**src/rtl/note_game_pkg.sv**
```systemverilog
// Shared constants and types for the note-game judgement logic.
package note_game_pkg;

    localparam int LANES           = 5;
    localparam int DEF_WINDOW      = 8;
    localparam int DEF_PERFECT_WIN = 3;
    localparam int DEF_PERFECT_PTS = 100;
    localparam int DEF_GOOD_PTS    = 50;
    localparam int DEF_SCORE_W     = 16;
    localparam int DEF_COMBO_W     = 10;

    // Per-lane verdict for one cycle.
    typedef enum logic [1:0] {
        J_NONE,
        J_PERFECT,
        J_GOOD,
        J_MISS
    } judge_t;

endpackage

```
**src/rtl/note_lane_judge.sv**
```systemverilog
// Single-lane hit window: arms on a note, ages it, grades the next key press.
//
// state   | meaning
// --------+--------------------------------------------------------------
// S_IDLE  | no note pending; key presses are ignored
// S_ARMED | note pending, age counts cycles since arming (0..WINDOW-1)
//
// The verdict is registered here, so it leaves the lane one cycle after
// the judging edge; the top registers it once more as the output pulse.
module note_lane_judge
    import note_game_pkg::*;
#(
    parameter int WINDOW      = DEF_WINDOW,
    parameter int PERFECT_WIN = DEF_PERFECT_WIN
) (
    input  logic   clk,
    input  logic   rst,
    input  logic   note_tick,
    input  logic   note,
    input  logic   key,
    output judge_t judge
);

    localparam int AGE_W = (WINDOW > 1) ? $clog2(WINDOW) : 1;
    localparam logic [AGE_W-1:0] AGE_LAST = AGE_W'(WINDOW - 1);
    // One extra bit so PERFECT_WIN == WINDOW does not wrap to zero.
    localparam logic [AGE_W:0]   PERF_LIM = (AGE_W + 1)'(PERFECT_WIN);

    typedef enum logic {
        S_IDLE,
        S_ARMED
    } lane_state_t;

    lane_state_t      state;
    logic [AGE_W-1:0] age;
    logic             key_prev;
    logic             rise;
    logic             arm;

    assign rise = key & ~key_prev;
    assign arm  = note_tick & note;

    // Judge the pending note first, then let a new note (re)arm the lane.
    always_ff @(posedge clk) begin
        if (rst) begin
            state    <= S_IDLE;
            age      <= '0;
            key_prev <= 1'b0;
            judge    <= J_NONE;
        end else begin
            key_prev <= key;
            judge    <= J_NONE;
            if (state == S_ARMED) begin
                if (rise) begin
                    judge <= ({1'b0, age} < PERF_LIM) ? J_PERFECT : J_GOOD;
                    state <= S_IDLE;
                end else if (age == AGE_LAST) begin
                    judge <= J_MISS;
                    state <= S_IDLE;
                end else if (arm) begin
                    // Old note displaced by a new one before it was played.
                    judge <= J_MISS;
                end else begin
                    age <= age + AGE_W'(1);
                end
            end
            if (arm) begin
                state <= S_ARMED;
                age   <= '0;
            end
        end
    end

endmodule

```
**src/rtl/note_judge.sv**
```systemverilog
// Hit judgement for all lanes: per-lane grading plus score and combo keeping.
module note_judge
    import note_game_pkg::*;
#(
    parameter int LANES       = note_game_pkg::LANES,
    parameter int WINDOW      = DEF_WINDOW,
    parameter int PERFECT_WIN = DEF_PERFECT_WIN,
    parameter int PERFECT_PTS = DEF_PERFECT_PTS,
    parameter int GOOD_PTS    = DEF_GOOD_PTS,
    parameter int SCORE_W     = DEF_SCORE_W,
    parameter int COMBO_W     = DEF_COMBO_W
) (
    input  logic               clk,
    input  logic               rst,
    input  logic               note_tick,
    input  logic [LANES-1:0]   note_in,
    input  logic [LANES-1:0]   key_in,
    output logic [LANES-1:0]   perfect_p,
    output logic [LANES-1:0]   good_p,
    output logic [LANES-1:0]   miss_p,
    output logic [SCORE_W-1:0] score,
    output logic [COMBO_W-1:0] combo,
    output logic [COMBO_W-1:0] max_combo
);

    localparam int CNT_W = $clog2(LANES + 1);
    // Arithmetic is done at 32 bits; score and combo widths stay well below.
    localparam logic [31:0] SCORE_MAX = 32'((64'd1 << SCORE_W) - 64'd1);
    localparam logic [31:0] COMBO_MAX = 32'((64'd1 << COMBO_W) - 64'd1);

    judge_t             lane_judge [LANES];
    logic [LANES-1:0]   perf_vec;
    logic [LANES-1:0]   good_vec;
    logic [LANES-1:0]   miss_vec;
    logic [CNT_W-1:0]   n_perf;
    logic [CNT_W-1:0]   n_good;
    logic [CNT_W-1:0]   n_miss;
    logic [31:0]        score_sum;
    logic [31:0]        combo_sum;
    logic [SCORE_W-1:0] score_next;
    logic [COMBO_W-1:0] combo_next;

    for (genvar i = 0; i < LANES; i++) begin : g_lane
        note_lane_judge #(
            .WINDOW      (WINDOW),
            .PERFECT_WIN (PERFECT_WIN)
        ) u_lane (
            .clk       (clk),
            .rst       (rst),
            .note_tick (note_tick),
            .note      (note_in[i]),
            .key       (key_in[i]),
            .judge     (lane_judge[i])
        );
    end

    // Split lane verdicts into pulse vectors and count each kind.
    always_comb begin
        perf_vec = '0;
        good_vec = '0;
        miss_vec = '0;
        n_perf   = '0;
        n_good   = '0;
        n_miss   = '0;
        for (int i = 0; i < LANES; i++) begin
            perf_vec[i] = (lane_judge[i] == J_PERFECT);
            good_vec[i] = (lane_judge[i] == J_GOOD);
            miss_vec[i] = (lane_judge[i] == J_MISS);
            n_perf      = n_perf + CNT_W'(perf_vec[i]);
            n_good      = n_good + CNT_W'(good_vec[i]);
            n_miss      = n_miss + CNT_W'(miss_vec[i]);
        end
    end

    // Saturating score; a miss anywhere breaks the combo, hits then don't count.
    always_comb begin
        score_sum = 32'(score)
                  + 32'(PERFECT_PTS) * 32'(n_perf)
                  + 32'(GOOD_PTS) * 32'(n_good);
        combo_sum = 32'(combo) + 32'(n_perf) + 32'(n_good);
        score_next = (score_sum > SCORE_MAX) ? SCORE_MAX[SCORE_W-1:0]
                                             : score_sum[SCORE_W-1:0];
        if (n_miss != '0) begin
            combo_next = '0;
        end else if (combo_sum > COMBO_MAX) begin
            combo_next = COMBO_MAX[COMBO_W-1:0];
        end else begin
            combo_next = combo_sum[COMBO_W-1:0];
        end
    end

    // Register pulses and running totals.
    always_ff @(posedge clk) begin
        if (rst) begin
            perfect_p <= '0;
            good_p    <= '0;
            miss_p    <= '0;
            score     <= '0;
            combo     <= '0;
            max_combo <= '0;
        end else begin
            perfect_p <= perf_vec;
            good_p    <= good_vec;
            miss_p    <= miss_vec;
            score     <= score_next;
            combo     <= combo_next;
            if (combo_next > max_combo) begin
                max_combo <= combo_next;
            end
        end
    end

endmodule

```
**config.mk**
```make
export PLATFORM = asap7
export DESIGN_NAME = note_judge
export DESIGN_NICKNAME = d
export VERILOG_FILES = /design/src/rtl/note_game_pkg.sv /design/src/rtl/note_lane_judge.sv /design/src/rtl/note_judge.sv
export SDC_FILE = /design/constraint.sdc
export NUM_CORES = 1
export LEC_CHECK = 0
export BUFFER_PORTS_ARGS = -buffer_cell BUFx2_ASAP7_75t_R
export CAP_MARGIN = 0
export CORE_MARGIN = 1.5
export CORE_UTILIZATION = 38
export CORNER = BC
export DETAILED_ROUTE_END_ITERATION = 6
export PLACE_DENSITY_LB_ADDON = 0.2
export SLEW_MARGIN = 10
export SYNTH_ARGS = -nofsm -noshare
export SYNTH_HDL_FRONTEND = slang
export SYNTH_SLANG_ARGS = --single-unit
```
**constraint.sdc**
```tcl
# times in ps, capacitances in fF
create_clock -name clk -period 1060 [get_ports clk]
set_input_delay 159 -clock clk [delete_from_list [all_inputs] [get_ports clk]]
set_output_delay 159 -clock clk [all_outputs]
set_load 2 [all_outputs]
```
==> reports/metrics.json, run 1 <==
{
  "route.vias.total": {"value": 4855},
  "timing.critical_path.max_delay_family": {"value": "adder cells"},
  "share_seq_of_total_power": {"value": 45.9, "unit": "%"},
  "hold_violations": {"value": 0},
  "intPower": {"value": 203.9, "unit": "µW"},
  "drv_slew": {"value": 0},
  "yosysTopAreaCellShare": {"value": 34.84, "unit": "%"},
  "layout_common_cells": {"value": "105 x INVx1_ASAP7_75t_R, 86 x DFFHQNx1_ASAP7_75t_R, 65 x BUFx2_ASAP7_75t_R"},
  "fin_crit": {"value": 710.4, "unit": "ps"},
  "route.detailed.vias_per_inst": {"value": 6.579},
  "seqCellArea": {"value": 25.08, "unit": "µm²"},
  "cts.path.max_buffers": {"value": 2},
  "placed_cell_area": {"value": 78.34, "unit": "µm²"},
  "synth.cell_area": {"value": 71.98, "unit": "µm²"},
  "drv.max_cap_violation_count": {"value": 0},
  "commonest_non_fill_non_tap_cell_in_the_layout": {"value": "INVx1_ASAP7_75t_R"},
  "largest_net_degree_at_the_start_of_global_routing": {"value": 49},
  "final.hold.worst_slack": {"value": 37.02, "unit": "ps"},
  "cts_hold_buf": {"value": 0},
  "critical_path.max_fanout": {"value": 12},
  "cts_inserted_buffers": {"value": 9},
  "relSlewSlack": {"value": 46.24, "unit": "%"},
  "grt_pass1_vias": {"value": 4666},
  "worst_supply_voltage_drop_on_vdd": {"value": 882.3, "unit": "µV"},
  "worst_path_max_delay_cell": {"value": "FAx1_ASAP7_75t_R"},
  "clock_sinks": {"value": 86},
  "min_from": {"value": "score[0]"},
  "most_area_consuming_cells_after_synthesis": {"value": "DFFHQNx1_ASAP7_75t_R 35%, INVx1_ASAP7_75t_R 6.4%, FAx1_ASAP7_75t_R 6.0%, XNOR2x2_ASAP7_75t_R 5.3%, NOR2x1_ASAP7_75t_R 4.3%"},
  "total_wirelength": {"value": 1362, "unit": "µm"},
  "worstReg2RegStart": {"value": "g_lane[1].u_lane.judge[0]"},
  "synth_area_leader_cell": {"value": "DFFHQNx1_ASAP7_75t_R"},
  "fillers": {"value": 945},
  "synth_cell_type_count": {"value": 36},
  "htree_num_levels": {"value": 3},
  "tightestPinTransition": {"value": 172.0, "unit": "ps"},
  "gr-total-overflow": {"value": 0},
  "rsz_0062_raised_after_global_routing": {"value": "no"},
  "port-buffer-count": {"value": 63},
  "dpl.hpwl": {"value": 1056, "unit": "µm"},
  "share_of_post_route_cells_with_drive_strength_above_1": {"value": 35.11, "unit": "%"},
  "placementRows": {"value": 50},
  "multi_input_area": {"value": 40.88, "unit": "µm²"},
  "die_boundary_width": {"value": 16.76, "unit": "µm"},
  "p_per_area": {"value": 3711, "unit": "nW/µm²"},
  "floorplan.die.height": {"value": 16.76, "unit": "µm"},
  "setup.worst_path.start_class": {"value": "flop"},
  "flow.area_growth_from_synthesis": {"value": 11.32, "unit": "%"},
  "finish.net_count": {"value": 667},
  "clk_pin_slew_worst_paths": {"value": 19, "unit": "ps"},
  "finalSetupViolations": {"value": 0},
  "post-route-util": {"value": 43.28, "unit": "%"},
  "cts.root.buffer_cell": {"value": "BUFx4_ASAP7_75t_R"},
  "cts_setup_buffers": {"value": 0},
  "fin_skew": {"value": 2.827, "unit": "ps"},
  "yosysSeqAreaShare": {"value": 34.84, "unit": "%"},
  "final_critical_path_setup_slack": {"value": 349.6, "unit": "ps"},
  "postLayoutCellArea": {"value": 80.13, "unit": "µm²"},
  "setup_tns": {"value": 0, "unit": "ps"},
  "route.antenna.remaining_nets": {"value": 0},
  "initial_utilization": {"value": 38.87, "unit": "%"},
  "timing.fmax": {"value": 1408, "unit": "MHz"},
  "detailedRoute.firstPassIterationCount": {"value": 4},
  "power.static_leakage": {"value": 52.73, "unit": "nW"},
  "worst-endpoint-required": {"value": 1095, "unit": "ps"},
  "globalRouteTotalUtil": {"value": 6.017, "unit": "%"},
  "total_of_warnings_raised_by_yosys": {"value": 1},
  "num_io_pins": {"value": 64},
  "pre_cts_ws": {"value": 354.2, "unit": "ps"},
  "netlist_instances": {"value": 574},
  "clockPowerShare": {"value": 27.0, "unit": "%"},
  "drtIter0Drc": {"value": 142},
  "routabilityCongestion": {"value": 0.5544},
  "final.period_utilization": {"value": 67.02, "unit": "%"},
  "grt_pass1_wl": {"value": 2228, "unit": "µm"},
  "buffers_plus_inverters_on_the_worst_setup_path": {"value": 5},
  "routed_wire_length_per_instance": {"value": 1.846, "unit": "µm"},
  "timing.critical_path.slowest_cell_delay": {"value": 111, "unit": "ps"},
  "clock_tree_from_tritoncts": {"value": "done"},
  "status": {"value": "completed"},
  "post_cts_resized": {"value": 0},
  "p_comb_share": {"value": 27.1, "unit": "%"},
  "postSynthAreaPerCell": {"value": 0.1254, "unit": "µm²"},
  "synth.net_count": {"value": 608},
  "core": {"value": 185.2, "unit": "µm²"},
  "postSynthRegisterBits": {"value": 86},
  "holdCritPathClass": {"value": "flop to flop"},
  "drc_markers": {"value": 0},
  "switchingPower": {"value": 93.48, "unit": "µW"},
  "antennaDiodeCount": {"value": 0},
  "timing_worst_setup_path_type": {"value": "flop to flop"},
  "setup.worst_path.start": {"value": "g_lane[1].u_lane.judge[0]"},
  "swShare": {"value": 31.43, "unit": "%"},
  "cp_data_arrival_time": {"value": 746, "unit": "ps"},
  "die-area": {"value": 281.0, "unit": "µm²"},
  "skew_pair_late_insertion_delay": {"value": 48, "unit": "ps"},
  "cp-end-kind": {"value": "flop"},
  "critical_path.cell_chain": {"value": "INVx1, AND2x2, FAx1, INVx1, FAx1, INVx1, FAx1, OR3x1, FAx1, INVx1, FAx1, INVx1, FAx1, MAJx2, AO21x1, OAI21x1, OA21x2, OA21x2, OA22x2, OR3x1, OR3x1, AOI21x1"},
  "cp_common_cell": {"value": "FAx1_ASAP7_75t_R"}
}
==> worst register-to-register path, stage delays in order, from the launching register on <==
cell and delay [ps]:
DFFHQNx1_ASAP7_75t_R 48, INVx1_ASAP7_75t_R 11, AND2x2_ASAP7_75t_R 18, FAx1_ASAP7_75t_R 41, INVx1_ASAP7_75t_R 13, FAx1_ASAP7_75t_R 111
INVx1_ASAP7_75t_R 45, FAx1_ASAP7_75t_R 60, OR3x1_ASAP7_75t_R 33, FAx1_ASAP7_75t_R 19, INVx1_ASAP7_75t_R 12, FAx1_ASAP7_75t_R 24
INVx1_ASAP7_75t_R 15, FAx1_ASAP7_75t_R 27, MAJx2_ASAP7_75t_R 22, AO21x1_ASAP7_75t_R 14, OAI21x1_ASAP7_75t_R 16, OA21x2_ASAP7_75t_R 24
OA21x2_ASAP7_75t_R 17, OA22x2_ASAP7_75t_R 21, OR3x1_ASAP7_75t_R 28, OR3x1_ASAP7_75t_R 59, AOI21x1_ASAP7_75t_R 21
==> synthesized netlist by cell type, drive strengths merged <==
cell and instances:
AND2 28, AND3 31, AND4 13, AND5 2, AO21 35, AO211 4
AO22 1, AO221 8, AO31 1, AOI21 18, AOI211 3, AOI22 4
BUF 16, DFFHQN 86, FA 21, INV 108, MAJ 7, NAND2 24
NAND3 1, NOR2 35, OA21 27, OA211 13, OA22 3, OA222 2
OA31 1, OAI21 6, OR2 18, OR3 24, OR4 5, OR5 1
XNOR2 24, XOR2 4
==> cell families (layout without fill, tap and decap cells) <==
kind of cell / after synthesis / in the layout / synth area share [%]
compound gates: 126 / 126 / 20.62
xor+xnor: 28 / 28 / 6.239
fa+ha+maj: 28 / 28 / 7.231
buf+inv: 124 / 188 / 8.365
flops: 86 / 86 / 34.84
simple gates: 182 / 182 / 22.71
==> area by class of cell <==
class	instances	area share, %
clock buffers	14	2.056
clock inverters	2	0.1820
inverters	108	5.968
multi-input cells	364	51.02
flip-flops and latches	86	31.30
well taps	100	3.639
repair buffers	64	5.841
==> stage by stage <==
step           instances  power (mW)
2_1_floorplan        574      0.2126
3_3_place_gp         722      0.2221
3_5_place_dp         722      0.2222
4_1_cts              738      0.2994
5_1_grt              738      0.3066
6_report             738      0.2974
==> power groups by stage <==
stage | Sequential (mW) | Combinational (mW) | Clock, mW
4_1_cts | 0.137 | 0.0811 | 0.0815
5_1_grt | 0.137 | 0.0845 | 0.0852
3_5_place_dp | 0.142 | 0.0807 | 0
6_report | 0.137 | 0.0806 | 0.0802
3_3_place_gp | 0.141 | 0.0806 | 0
2_1_floorplan | 0.141 | 0.0718 | 0
==> sequential cells by signal, summed over array words and instances, names as in the netlist <==
signal,flops
g_lane.u_lane.judge,10
g_lane.u_lane.state,5
good_p,5
g_lane.u_lane.key_prev,5
score,16
max_combo,10
miss_p,5
perfect_p,5
combo,10
g_lane.u_lane.age,15
==> path summary, 6_finish.rpt <==
| path | endpoint | cells past startpoint | slack (ps) |
|---|---|---|---|
| setup / recovery | score[4] | 22 | 350 |
| hold / removal | score[0] | 1 | 37 |
| setup reg to reg | score[4] | 22 | 350 |
| hold reg to reg | score[0] | 1 | 37 |
==> per-layer routing <==
layer / share of wire [%] / wire length [µm] / global-route usage (%) / up-vias
M1: - / - / - / 1961
M2: 42 / 577 / 13.76 / 2634
M3: 48 / 653 / 11.81 / 201
M4: 6.0 / 82 / 1.620 / 59
M5: 3.6 / 49 / 2.090 / 0
M6: 0 / 0 / 0 / 0
M7: 0 / 0 / 0 / -
Power figures use the tool's default switching activity.
==> run 2, diff against run 1 <==
--- a/config.mk
+++ b/config.mk
@@ -5,6 +5,7 @@
 export SDC_FILE = /design/constraint.sdc
 export NUM_CORES = 1
 export LEC_CHECK = 0
+export ABC_AREA = 1
 export BUFFER_PORTS_ARGS = -buffer_cell BUFx2_ASAP7_75t_R
 export CAP_MARGIN = 0
 export CORE_MARGIN = 1.5
==> constraint.sdc (replaced) <==
# times in ps, capacitances in fF
create_clock -name clk -period 590 [get_ports clk]
set_input_delay 88.5 -clock clk [delete_from_list [all_inputs] [get_ports clk]]
set_output_delay 88.5 -clock clk [all_outputs]
set_load 2 [all_outputs]
==> run 2 against run 1 <==
Non-clock buffer count increased by 6. Die area fell by 1.0%. Synthesized cell count grew 0.87%.
==> reports/metrics.json, run 2 <==
{
  "largest_net_degree_at_the_start_of_global_routing": {"value": 30, "change": "-39%"},
  "routabilityCongestion": {"value": 0.5513, "change": "-0.56%"},
  "min_delay_path_depth": {"value": 1, "change": "unchanged"},
  "timing_worst_setup_path_type": {"value": "flop to flop"},
  "flow.area_growth_from_synthesis": {"value": 13.06, "unit": "%"},
  "most_area_consuming_cells_after_synthesis": {"value": "DFFHQNx1_ASAP7_75t_R 35%, INVx1_ASAP7_75t_R 7.9%, NOR2x1_ASAP7_75t_R 7.5%, FAx1_ASAP7_75t_R 6.0%, AND2x2_ASAP7_75t_R 5.3%"},
  "share_of_post_route_cells_with_drive_strength_above_1": {"value": 32.72, "unit": "%", "change": "-2.4 points"},
  "yosysTopAreaCellShare": {"value": 35.27, "unit": "%", "change": "+0.44 points"},
  "fin_crit": {"value": 548.7, "unit": "ps", "change": "-161.6 ps"},
  "routed_wire_length_per_instance": {"value": 1.625, "unit": "µm", "change": "-12%"},
  "route.vias.total": {"value": 4498, "change": "-7.4%"},
  "die_boundary_width": {"value": 16.68, "unit": "µm", "change": "-0.51%"},
  "cts_inserted_buffers": {"value": 9, "change": "unchanged"},
  "grt_pass1_vias": {"value": 4375, "change": "-6.2%"},
  "relSlewSlack": {"value": 56.81, "unit": "%", "change": "+11 points"},
  "finalSetupViolations": {"value": 0, "change": "unchanged"},
  "commonest_non_fill_non_tap_cell_in_the_layout": {"value": "INVx1_ASAP7_75t_R"},
  "swShare": {"value": 33.12, "unit": "%", "change": "+1.7 points"},
  "largest_register": {"value": "score"},
  "clk_pin_slew_worst_paths": {"value": 20, "unit": "ps", "change": "+2 ps"},
  "synth_cell_type_count": {"value": 35, "change": "-2.8%"},
  "finish.net_count": {"value": 683, "change": "+2.4%"},
  "totalPowerFinal": {"value": 633.0, "unit": "µW", "change": "+110%"},
  "power.static_leakage": {"value": 52.70, "unit": "nW", "change": "about the same"},
  "total_wirelength": {"value": 1225, "unit": "µm", "change": "-10%"},
  "port-buffer-count": {"value": 63, "change": "unchanged"},
  "min_from": {"value": "score[0]"},
  "synth.cell_area": {"value": 71.09, "unit": "µm²", "change": "-1.2%"},
  "rsz_0062_raised_after_global_routing": {"value": "no"},
  "antennaDiodeCount": {"value": 0, "change": "unchanged"},
  "holdCritPathClass": {"value": "flop to flop"},
  "clockPowerShare": {"value": 25.4, "unit": "%", "change": "-1.6 points"},
  "placed_cell_area": {"value": 78.08, "unit": "µm²", "change": "-0.33%"},
  "cp_data_arrival_time": {"value": 589, "unit": "ps", "change": "-157 ps"},
  "globalRouteTotalUtil": {"value": 5.527, "unit": "%", "change": "-0.49 points"},
  "htree_num_levels": {"value": 3, "change": "unchanged"},
  "p_per_area": {"value": 7876, "unit": "nW/µm²", "change": "+110%"},
  "die-area": {"value": 278.1, "unit": "µm²", "change": "-1.0%"},
  "gr-total-overflow": {"value": 0, "change": "unchanged"},
  "worst_r2r_path_depth": {"value": 23, "change": "+4.5%"},
  "setup.worst_path.start_class": {"value": "flop"},
  "worstReg2RegStart": {"value": "g_lane[3].u_lane.judge[1]"},
  "worst_supply_voltage_drop_on_vdd": {"value": 2060, "unit": "µV", "change": "+130%"},
  "dpl.hpwl": {"value": 990.9, "unit": "µm", "change": "-6.2%"},
  "final.period_utilization": {"value": 93.00, "unit": "%", "change": "+26 points"},
  "status": {"value": "completed"},
  "drv_slew": {"value": 0, "change": "unchanged"},
  "route.antenna.remaining_nets": {"value": 0, "change": "unchanged"},
  "drtIter0Drc": {"value": 71, "change": "-50%"},
  "postSynthRegisterBits": {"value": 86, "change": "unchanged"},
  "floorplan.die.height": {"value": 16.68, "unit": "µm", "change": "-0.51%"},
  "drv.max_cap_violation_count": {"value": 0, "change": "unchanged"},
  "asyncSetResetFlopFracSynth": {"value": 0, "unit": "%", "change": "unchanged"},
  "post_cts_resized": {"value": 0, "change": "unchanged"},
  "clock_tree_from_tritoncts": {"value": "done"},
  "p_comb_share": {"value": 34.0, "unit": "%", "change": "+6.9 points"},
  "synth.net_count": {"value": 613, "change": "+0.82%"},
  "cp-end-kind": {"value": "flop"},
  "synthMostInstantiatedCell": {"value": "INVx1_ASAP7_75t_R"},
  "dominantRegCellSynth": {"value": "DFFHQNx1_ASAP7_75t_R"},
  "cts.path.max_buffers": {"value": 2, "change": "unchanged"},
  "intPower": {"value": 423.3, "unit": "µW", "change": "+110%"},
  "total_of_warnings_raised_by_yosys": {"value": 1, "change": "unchanged"},
  "synth_commonest_cells": {"value": "129 x INVx1_ASAP7_75t_R, 86 x DFFHQNx1_ASAP7_75t_R, 61 x NOR2x1_ASAP7_75t_R"},
  "netlist_instances": {"value": 579, "change": "+0.87%"},
  "cts_hold_buf": {"value": 0, "change": "unchanged"},
  "switchingPower": {"value": 209.7, "unit": "µW", "change": "+120%"},
  "clock_sinks": {"value": 86, "change": "unchanged"},
  "stdcell_count": {"value": 754, "change": "+2.2%"},
  "placedCellCount": {"value": 735, "change": "+1.8%"},
  "initial_utilization": {"value": 38.55, "unit": "%", "change": "-0.33 points"},
  "share_seq_of_total_power": {"value": 40.6, "unit": "%", "change": "-5.3 points"},
  "postSynthAreaPerCell": {"value": 0.1228, "unit": "µm²", "change": "-2.1%"},
  "placementRows": {"value": 50, "change": "unchanged"},
  "tightestPinTransition": {"value": 138.2, "unit": "ps", "change": "-33.84 ps"},
  "setup_tns": {"value": 0, "unit": "ps", "change": "unchanged"},
  "hold_violations": {"value": 0, "change": "unchanged"},
  "timing.fmax": {"value": 1822, "unit": "MHz", "change": "+29%"},
  "cts.root.buffer_cell": {"value": "BUFx4_ASAP7_75t_R"},
  "largest_registers": {"value": "score x16, g_lane.u_lane.age x15"},
  "layout_common_cells": {"value": "129 x INVx1_ASAP7_75t_R, 86 x DFFHQNx1_ASAP7_75t_R, 64 x BUFx2_ASAP7_75t_R"},
  "r2r_slack": {"value": 41, "unit": "ps", "change": "-308 ps"},
  "r2r-end": {"value": "max_combo[6]"},
  "yosysSeqAreaShare": {"value": 35.27, "unit": "%", "change": "+0.44 points"},
  "skew_pair_late_insertion_delay": {"value": 49, "unit": "ps", "change": "about the same"},
  "route.detailed.vias_per_inst": {"value": 5.966, "change": "-9.3%"},
  "critical_path.max_fanout": {"value": 10, "change": "-2"},
  "drc_markers": {"value": 0, "change": "unchanged"},
  "fin_skew": {"value": 3.121, "unit": "ps", "change": "+0.2940 ps"},
  "detailedRoute.firstPassIterationCount": {"value": 2, "change": "-2"},
  "postLayoutCellArea": {"value": 80.38, "unit": "µm²", "change": "+0.31%"},
  "synth_area_leader_cell": {"value": "DFFHQNx1_ASAP7_75t_R"},
  "grt_pass1_wl": {"value": 2016, "unit": "µm", "change": "-9.5%"},
  "core": {"value": 184.4, "unit": "µm²", "change": "-0.39%"},
  "worst-endpoint-required": {"value": 630, "unit": "ps", "change": "-465 ps"},
  "fillers": {"value": 958, "change": "+1.4%"},
  "final.hold.worst_slack": {"value": 37.04, "unit": "ps", "change": "+0.02490 ps"},
  "hold_end": {"value": "score[0]"},
  "num_io_pins": {"value": 64, "change": "unchanged"},
  "largest_register_ffs": {"value": 16, "change": "unchanged"}
}
-- run 2: cell types whose count changed in the layout (fill, tap and decap cells not counted), moves of 15 or more --
cell,before,now
AND2x2_ASAP7_75t_R,28,43
OR3x1_ASAP7_75t_R,24,1
AO21x1_ASAP7_75t_R,26,6
XNOR2x2_ASAP7_75t_R,24,3
NOR2x1_ASAP7_75t_R,35,61
INVx1_ASAP7_75t_R,105,129
OAI21x1_ASAP7_75t_R,6,26
OR2x2_ASAP7_75t_R,18,1
-- run 2: worst max path at each step --
stage,start,end,cells after the start
after floorplan,g_lane[0].u_lane.judge[1],score[14],23
after global placement,g_lane[1].u_lane.judge[1],score[3],21
after detailed placement,g_lane[1].u_lane.judge[1],score[7],21
after CTS,g_lane[1].u_lane.judge[0],max_combo[6],23
after global routing,g_lane[1].u_lane.judge[1],max_combo[0],23
final,g_lane[3].u_lane.judge[1],max_combo[6],23
-- run 2: layer usage --
metal	vias to the layer above	share of wire (%)	wire, µm	track usage (%)
M1	1855	-	-	-
M2	2421	42	512	12.41
M3	175	49	600	10.99
M4	47	5.6	68	1.535
M5	0	3.6	44	1.948
M6	0	0	0	0
M7	-	0	0	0
-- run 2: cell families after synthesis --
family	count (synthesis)	synth area share, %
compound gates	105	16.78
xor+xnor	21	4.779
fa+ha+maj	23	6.399
buf+inv	149	10.07
flops	86	35.27
simple gates	195	26.70
-- run 2: layout make-up --
cell class / instances / area (µm²) / share of cell area, %
Sequential cell: 86 / 25.08 / 31.20
Inverter: 138 / 6.226 / 7.745
Clock buffer: 13 / 1.779 / 2.213
Clock inverter: 3 / 0.2624 / 0.3265
Multi-Input combinational cell: 344 / 38.86 / 48.34
Tap cell: 100 / 2.916 / 3.628
Timing Repair Buffer: 70 / 5.263 / 6.548
-- run 2: repair_timing --
item | CTS | global route
setup endpoints to repair | 21 | 5
hold endpoints to repair | 0 | 0
setup buffers | 1 | 2
pin swaps | 1 | 1
-- run 2: stage by stage --
stage / utilization (%) / setup slack (ps)
after detailed placement: 42.33 / -39.73
after global routing: 43.58 / 13.33
after CTS: 43.49 / 10.48
after floorplan: - / 5.294
final: 43.58 / 41.28
after global placement: 42.33 / -26.95
-- run 2: critical path: stages (launching register included) --
cell and delay (ps):
DFFHQNx1_ASAP7_75t_R 46, INVx1_ASAP7_75t_R 16, NOR2x1_ASAP7_75t_R 13, FAx1_ASAP7_75t_R 41, INVx1_ASAP7_75t_R 13, FAx1_ASAP7_75t_R 29, XOR2x2_ASAP7_75t_R 36, FAx1_ASAP7_75t_R 66
INVx2_ASAP7_75t_R 14, NAND2x2_ASAP7_75t_R 14, NOR2x2_ASAP7_75t_R 11, OAI21x1_ASAP7_75t_R 18, NOR2x2_ASAP7_75t_R 24, NAND2x2_ASAP7_75t_R 23, AOI21x1_ASAP7_75t_R 18, XOR2x2_ASAP7_75t_R 33
NOR2x2_ASAP7_75t_R 11, NAND2x2_ASAP7_75t_R 13, NOR2x2_ASAP7_75t_R 11, NAND2x2_ASAP7_75t_R 8, OAI21x1_ASAP7_75t_R 24, BUFx6f_ASAP7_75t_R 25, AND2x2_ASAP7_75t_R 18, NOR2x1_ASAP7_75t_R 7
-- run 2: power by group through the flow --
stage	clock network, mW	logic [mW]	registers, mW
after floorplan	0	0.191	0.263
after global placement	0	0.215	0.266
after detailed placement	0	0.217	0.266
after CTS	0.163	0.217	0.257
after global routing	0.170	0.226	0.258
final	0.161	0.215	0.257
==> run 3, diff against run 2 <==
==> constraint.sdc (replaced) <==
# times in ps, capacitances in fF
create_clock -name clk -period 640 [get_ports clk]
set_input_delay 96 -clock clk [delete_from_list [all_inputs] [get_ports clk]]
set_output_delay 96 -clock clk [all_outputs]
set_load 2 [all_outputs]
==> run 3 against run 2 <==
Final cell count shrank 0.53%. Wire length shrank 1.2%. Die area stayed put. Clock power decreased by 11%. Critical path depth shrank 6. Utilization down 0.13 points. Fmax fell by 7.2%. Flip-flop and latch count is the same. First-iteration DRC count rose by 46%. Clock skew up 0.82 ps. Non-clock buffer count is 3 lower. Worst setup slack improved by 7.6 ps. Critical path type unchanged.
==> reports/metrics.json, run 3 (same netlist as run 2, synthesis figures left out) <==
{
  "rsz_0062_raised_after_global_routing": {"value": "no"},
  "gr-total-overflow": {"value": 0, "change": "unchanged"},
  "finalSetupViolations": {"value": 0, "change": "unchanged"},
  "cts_inserted_buffers": {"value": 9, "change": "unchanged"},
  "port-buffer-count": {"value": 63, "change": "unchanged"},
  "share_of_post_route_cells_with_drive_strength_above_1": {"value": 32.31, "unit": "%", "change": "-0.41 points"},
  "status": {"value": "completed"},
  "routabilityCongestion": {"value": 0.5381, "change": "-2.4%"},
  "timing.fmax": {"value": 1692, "unit": "MHz", "change": "-7.2%"},
  "layout_common_cells": {"value": "129 x INVx1_ASAP7_75t_R, 86 x DFFHQNx1_ASAP7_75t_R, 63 x BUFx2_ASAP7_75t_R"},
  "cp-end-kind": {"value": "flop"},
  "detailedRoute.firstPassIterationCount": {"value": 4, "change": "+2"},
  "drv_slew": {"value": 0, "change": "unchanged"},
  "core": {"value": 184.4, "unit": "µm²", "change": "unchanged"},
  "buffers_plus_inverters_on_the_worst_setup_path": {"value": 4, "change": "unchanged"},
  "initial_utilization": {"value": 38.55, "unit": "%", "change": "unchanged"},
  "htree_num_levels": {"value": 3, "change": "unchanged"},
  "power.static_leakage": {"value": 52.13, "unit": "nW", "change": "-1.1%"},
  "post_cts_resized": {"value": 0, "change": "unchanged"},
  "final.period_utilization": {"value": 92.37, "unit": "%", "change": "-0.64 points"},
  "largest_register": {"value": "score"},
  "route.vias.total": {"value": 4393, "change": "-2.3%"},
  "globalRouteTotalUtil": {"value": 5.515, "unit": "%", "change": "-0.012 points"},
  "finish.net_count": {"value": 680, "change": "-0.44%"},
  "worst_path_max_delay_cell": {"value": "FAx1_ASAP7_75t_R"},
  "antennaDiodeCount": {"value": 0, "change": "unchanged"},
  "largest_register_ffs": {"value": 16, "change": "unchanged"},
  "seqCellArea": {"value": 25.08, "unit": "µm²", "change": "unchanged"},
  "grt_pass1_vias": {"value": 4342, "change": "-0.75%"},
  "largest_net_degree_at_the_start_of_global_routing": {"value": 30, "change": "unchanged"},
  "critical_path.max_fanout": {"value": 12, "change": "+2"},
  "dpl.hpwl": {"value": 974.8, "unit": "µm", "change": "-1.6%"},
  "total_wirelength": {"value": 1210, "unit": "µm", "change": "-1.2%"},
  "grt_pass1_wl": {"value": 2001, "unit": "µm", "change": "-0.74%"},
  "worst-endpoint-required": {"value": 686, "unit": "ps", "change": "+56 ps"},
  "hold_violations": {"value": 0, "change": "unchanged"},
  "cts_setup_buffers": {"value": 0, "change": "-1"},
  "holdCritPathClass": {"value": "flop to flop"},
  "setup_tns": {"value": 0, "unit": "ps", "change": "unchanged"},
  "fillers": {"value": 946, "change": "-1.3%"},
  "stdcell_count": {"value": 750, "change": "-0.53%"},
  "die-area": {"value": 278.1, "unit": "µm²", "change": "unchanged"},
  "die_boundary_width": {"value": 16.68, "unit": "µm", "change": "unchanged"},
  "clock_tree_from_tritoncts": {"value": "done"},
  "commonest_non_fill_non_tap_cell_in_the_layout": {"value": "INVx1_ASAP7_75t_R"},
  "num_io_pins": {"value": 64, "change": "unchanged"},
  "cp_data_arrival_time": {"value": 637, "unit": "ps", "change": "+49 ps"},
  "timing.critical_path.slowest_cell_delay": {"value": 102, "unit": "ps", "change": "+37 ps"},
  "p_per_area": {"value": 7183, "unit": "nW/µm²", "change": "-8.8%"},
  "skew_pair_late_insertion_delay": {"value": 49, "unit": "ps", "change": "about the same"},
  "placedCellCount": {"value": 732, "change": "-0.41%"},
  "placementRows": {"value": 50, "change": "unchanged"},
  "largest_registers": {"value": "score x16, g_lane.u_lane.age x15"},
  "fin_skew": {"value": 3.938, "unit": "ps", "change": "+0.8168 ps"},
  "clk_pin_slew_worst_paths": {"value": 22, "unit": "ps", "change": "about the same"},
  "worst_supply_voltage_drop_on_vdd": {"value": 1882, "unit": "µV", "change": "-8.7%"},
  "timing.critical_path.max_delay_family": {"value": "adder cells"},
  "route.detailed.vias_per_inst": {"value": 5.857, "change": "-1.8%"},
  "timing_worst_setup_path_type": {"value": "flop to flop"},
  "drtIter0Drc": {"value": 104, "change": "+46%"},
  "route.antenna.remaining_nets": {"value": 0, "change": "unchanged"},
  "drc_markers": {"value": 0, "change": "unchanged"},
  "fin_crit": {"value": 591.2, "unit": "ps", "change": "+42.43 ps"},
  "tightestPinTransition": {"value": 141.7, "unit": "ps", "change": "+3.525 ps"},
  "clock_sinks": {"value": 86, "change": "unchanged"},
  "multi_input_area": {"value": 38.86, "unit": "µm²", "change": "unchanged"},
  "cp_common_cell": {"value": "FAx1_ASAP7_75t_R"},
  "setup.worst_path.start_class": {"value": "flop"},
  "routed_wire_length_per_instance": {"value": 1.613, "unit": "µm", "change": "-0.70%"},
  "cts.root.buffer_cell": {"value": "BUFx4_ASAP7_75t_R"},
  "floorplan.die.height": {"value": 16.68, "unit": "µm", "change": "unchanged"},
  "relSlewSlack": {"value": 55.71, "unit": "%", "change": "-1.1 points"},
  "drv.max_cap_violation_count": {"value": 0, "change": "unchanged"},
  "cts_hold_buf": {"value": 0, "change": "unchanged"},
  "totalPowerFinal": {"value": 575.6, "unit": "µW", "change": "-9.1%"},
  "cts.path.max_buffers": {"value": 2, "change": "unchanged"},
  "critical_path.cell_chain": {"value": "INVx1, NOR2x1, FAx1, INVx1, FAx1, INVx1, FAx1, FAx1, INVx1, FAx1, AO21x1, AO221x1, AND2x2, NAND2x1, NOR2x1, NAND2x1, AOI21x1"},
  "flow.area_growth_from_synthesis": {"value": 12.72, "unit": "%"}
}
-- run 3: area by class of cell --
class / count / area share, %
sequential: 86 / 31.30
multi-input combinational: 344 / 48.49
timing repair buffer: 67 / 6.168
clock buffer: 11 / 1.838
tap: 100 / 3.639
inverter: 138 / 7.769
clock inverter: 4 / 0.8006
-- run 3: final timing paths --
check	start	end	slack, ps	depth (start not counted)
max	g_lane[0].u_lane.judge[0]	score[3]	49	17
min	score[15]	score[15]	37	1
max reg2reg	g_lane[0].u_lane.judge[0]	score[3]	49	17
min reg2reg	score[15]	score[15]	37	1
-- run 3: metrics by stage --
step / area (µm²) / hold WS (ps) / utilization (%) / setup WS, ps
6_report: 80.13 / 36.71 / 43.45 / 48.85
5_1_grt: 80.13 / 38.28 / 43.45 / 5.755
4_1_cts: 79.87 / 36.91 / 43.30 / 9.555
3_5_place_dp: 77.76 / 36.43 / 42.16 / 5.860
3_3_place_gp: 77.76 / 36.09 / 42.16 / 18.55
2_1_floorplan: 71.09 / 35.39 / - / 55.29
-- run 3: where the power goes --
| group | switching [mW] | internal (mW) | leakage (nW) |
|---|---|---|---|
| clock network | 0.0792 | 0.0638 | 1.58 |
| registers | 0.0131 | 0.224 | 14.1 |
| logic | 0.105 | 0.0904 | 36.5 |
| total | 0.198 | 0.378 | 52.1 |
-- run 3: layer usage --
layer  up-vias  part of all wire (%)  wire length [µm]  GRT usage, %
M1        1849                     -                 -             -
M2        2360                    43               522         12.56
M3         138                    48               582         10.83
M4          46                   5.6                68         1.563
M5           0                   3.0                36         1.876
M6           0                     0                 0             0
M7           -                     0                 0             0
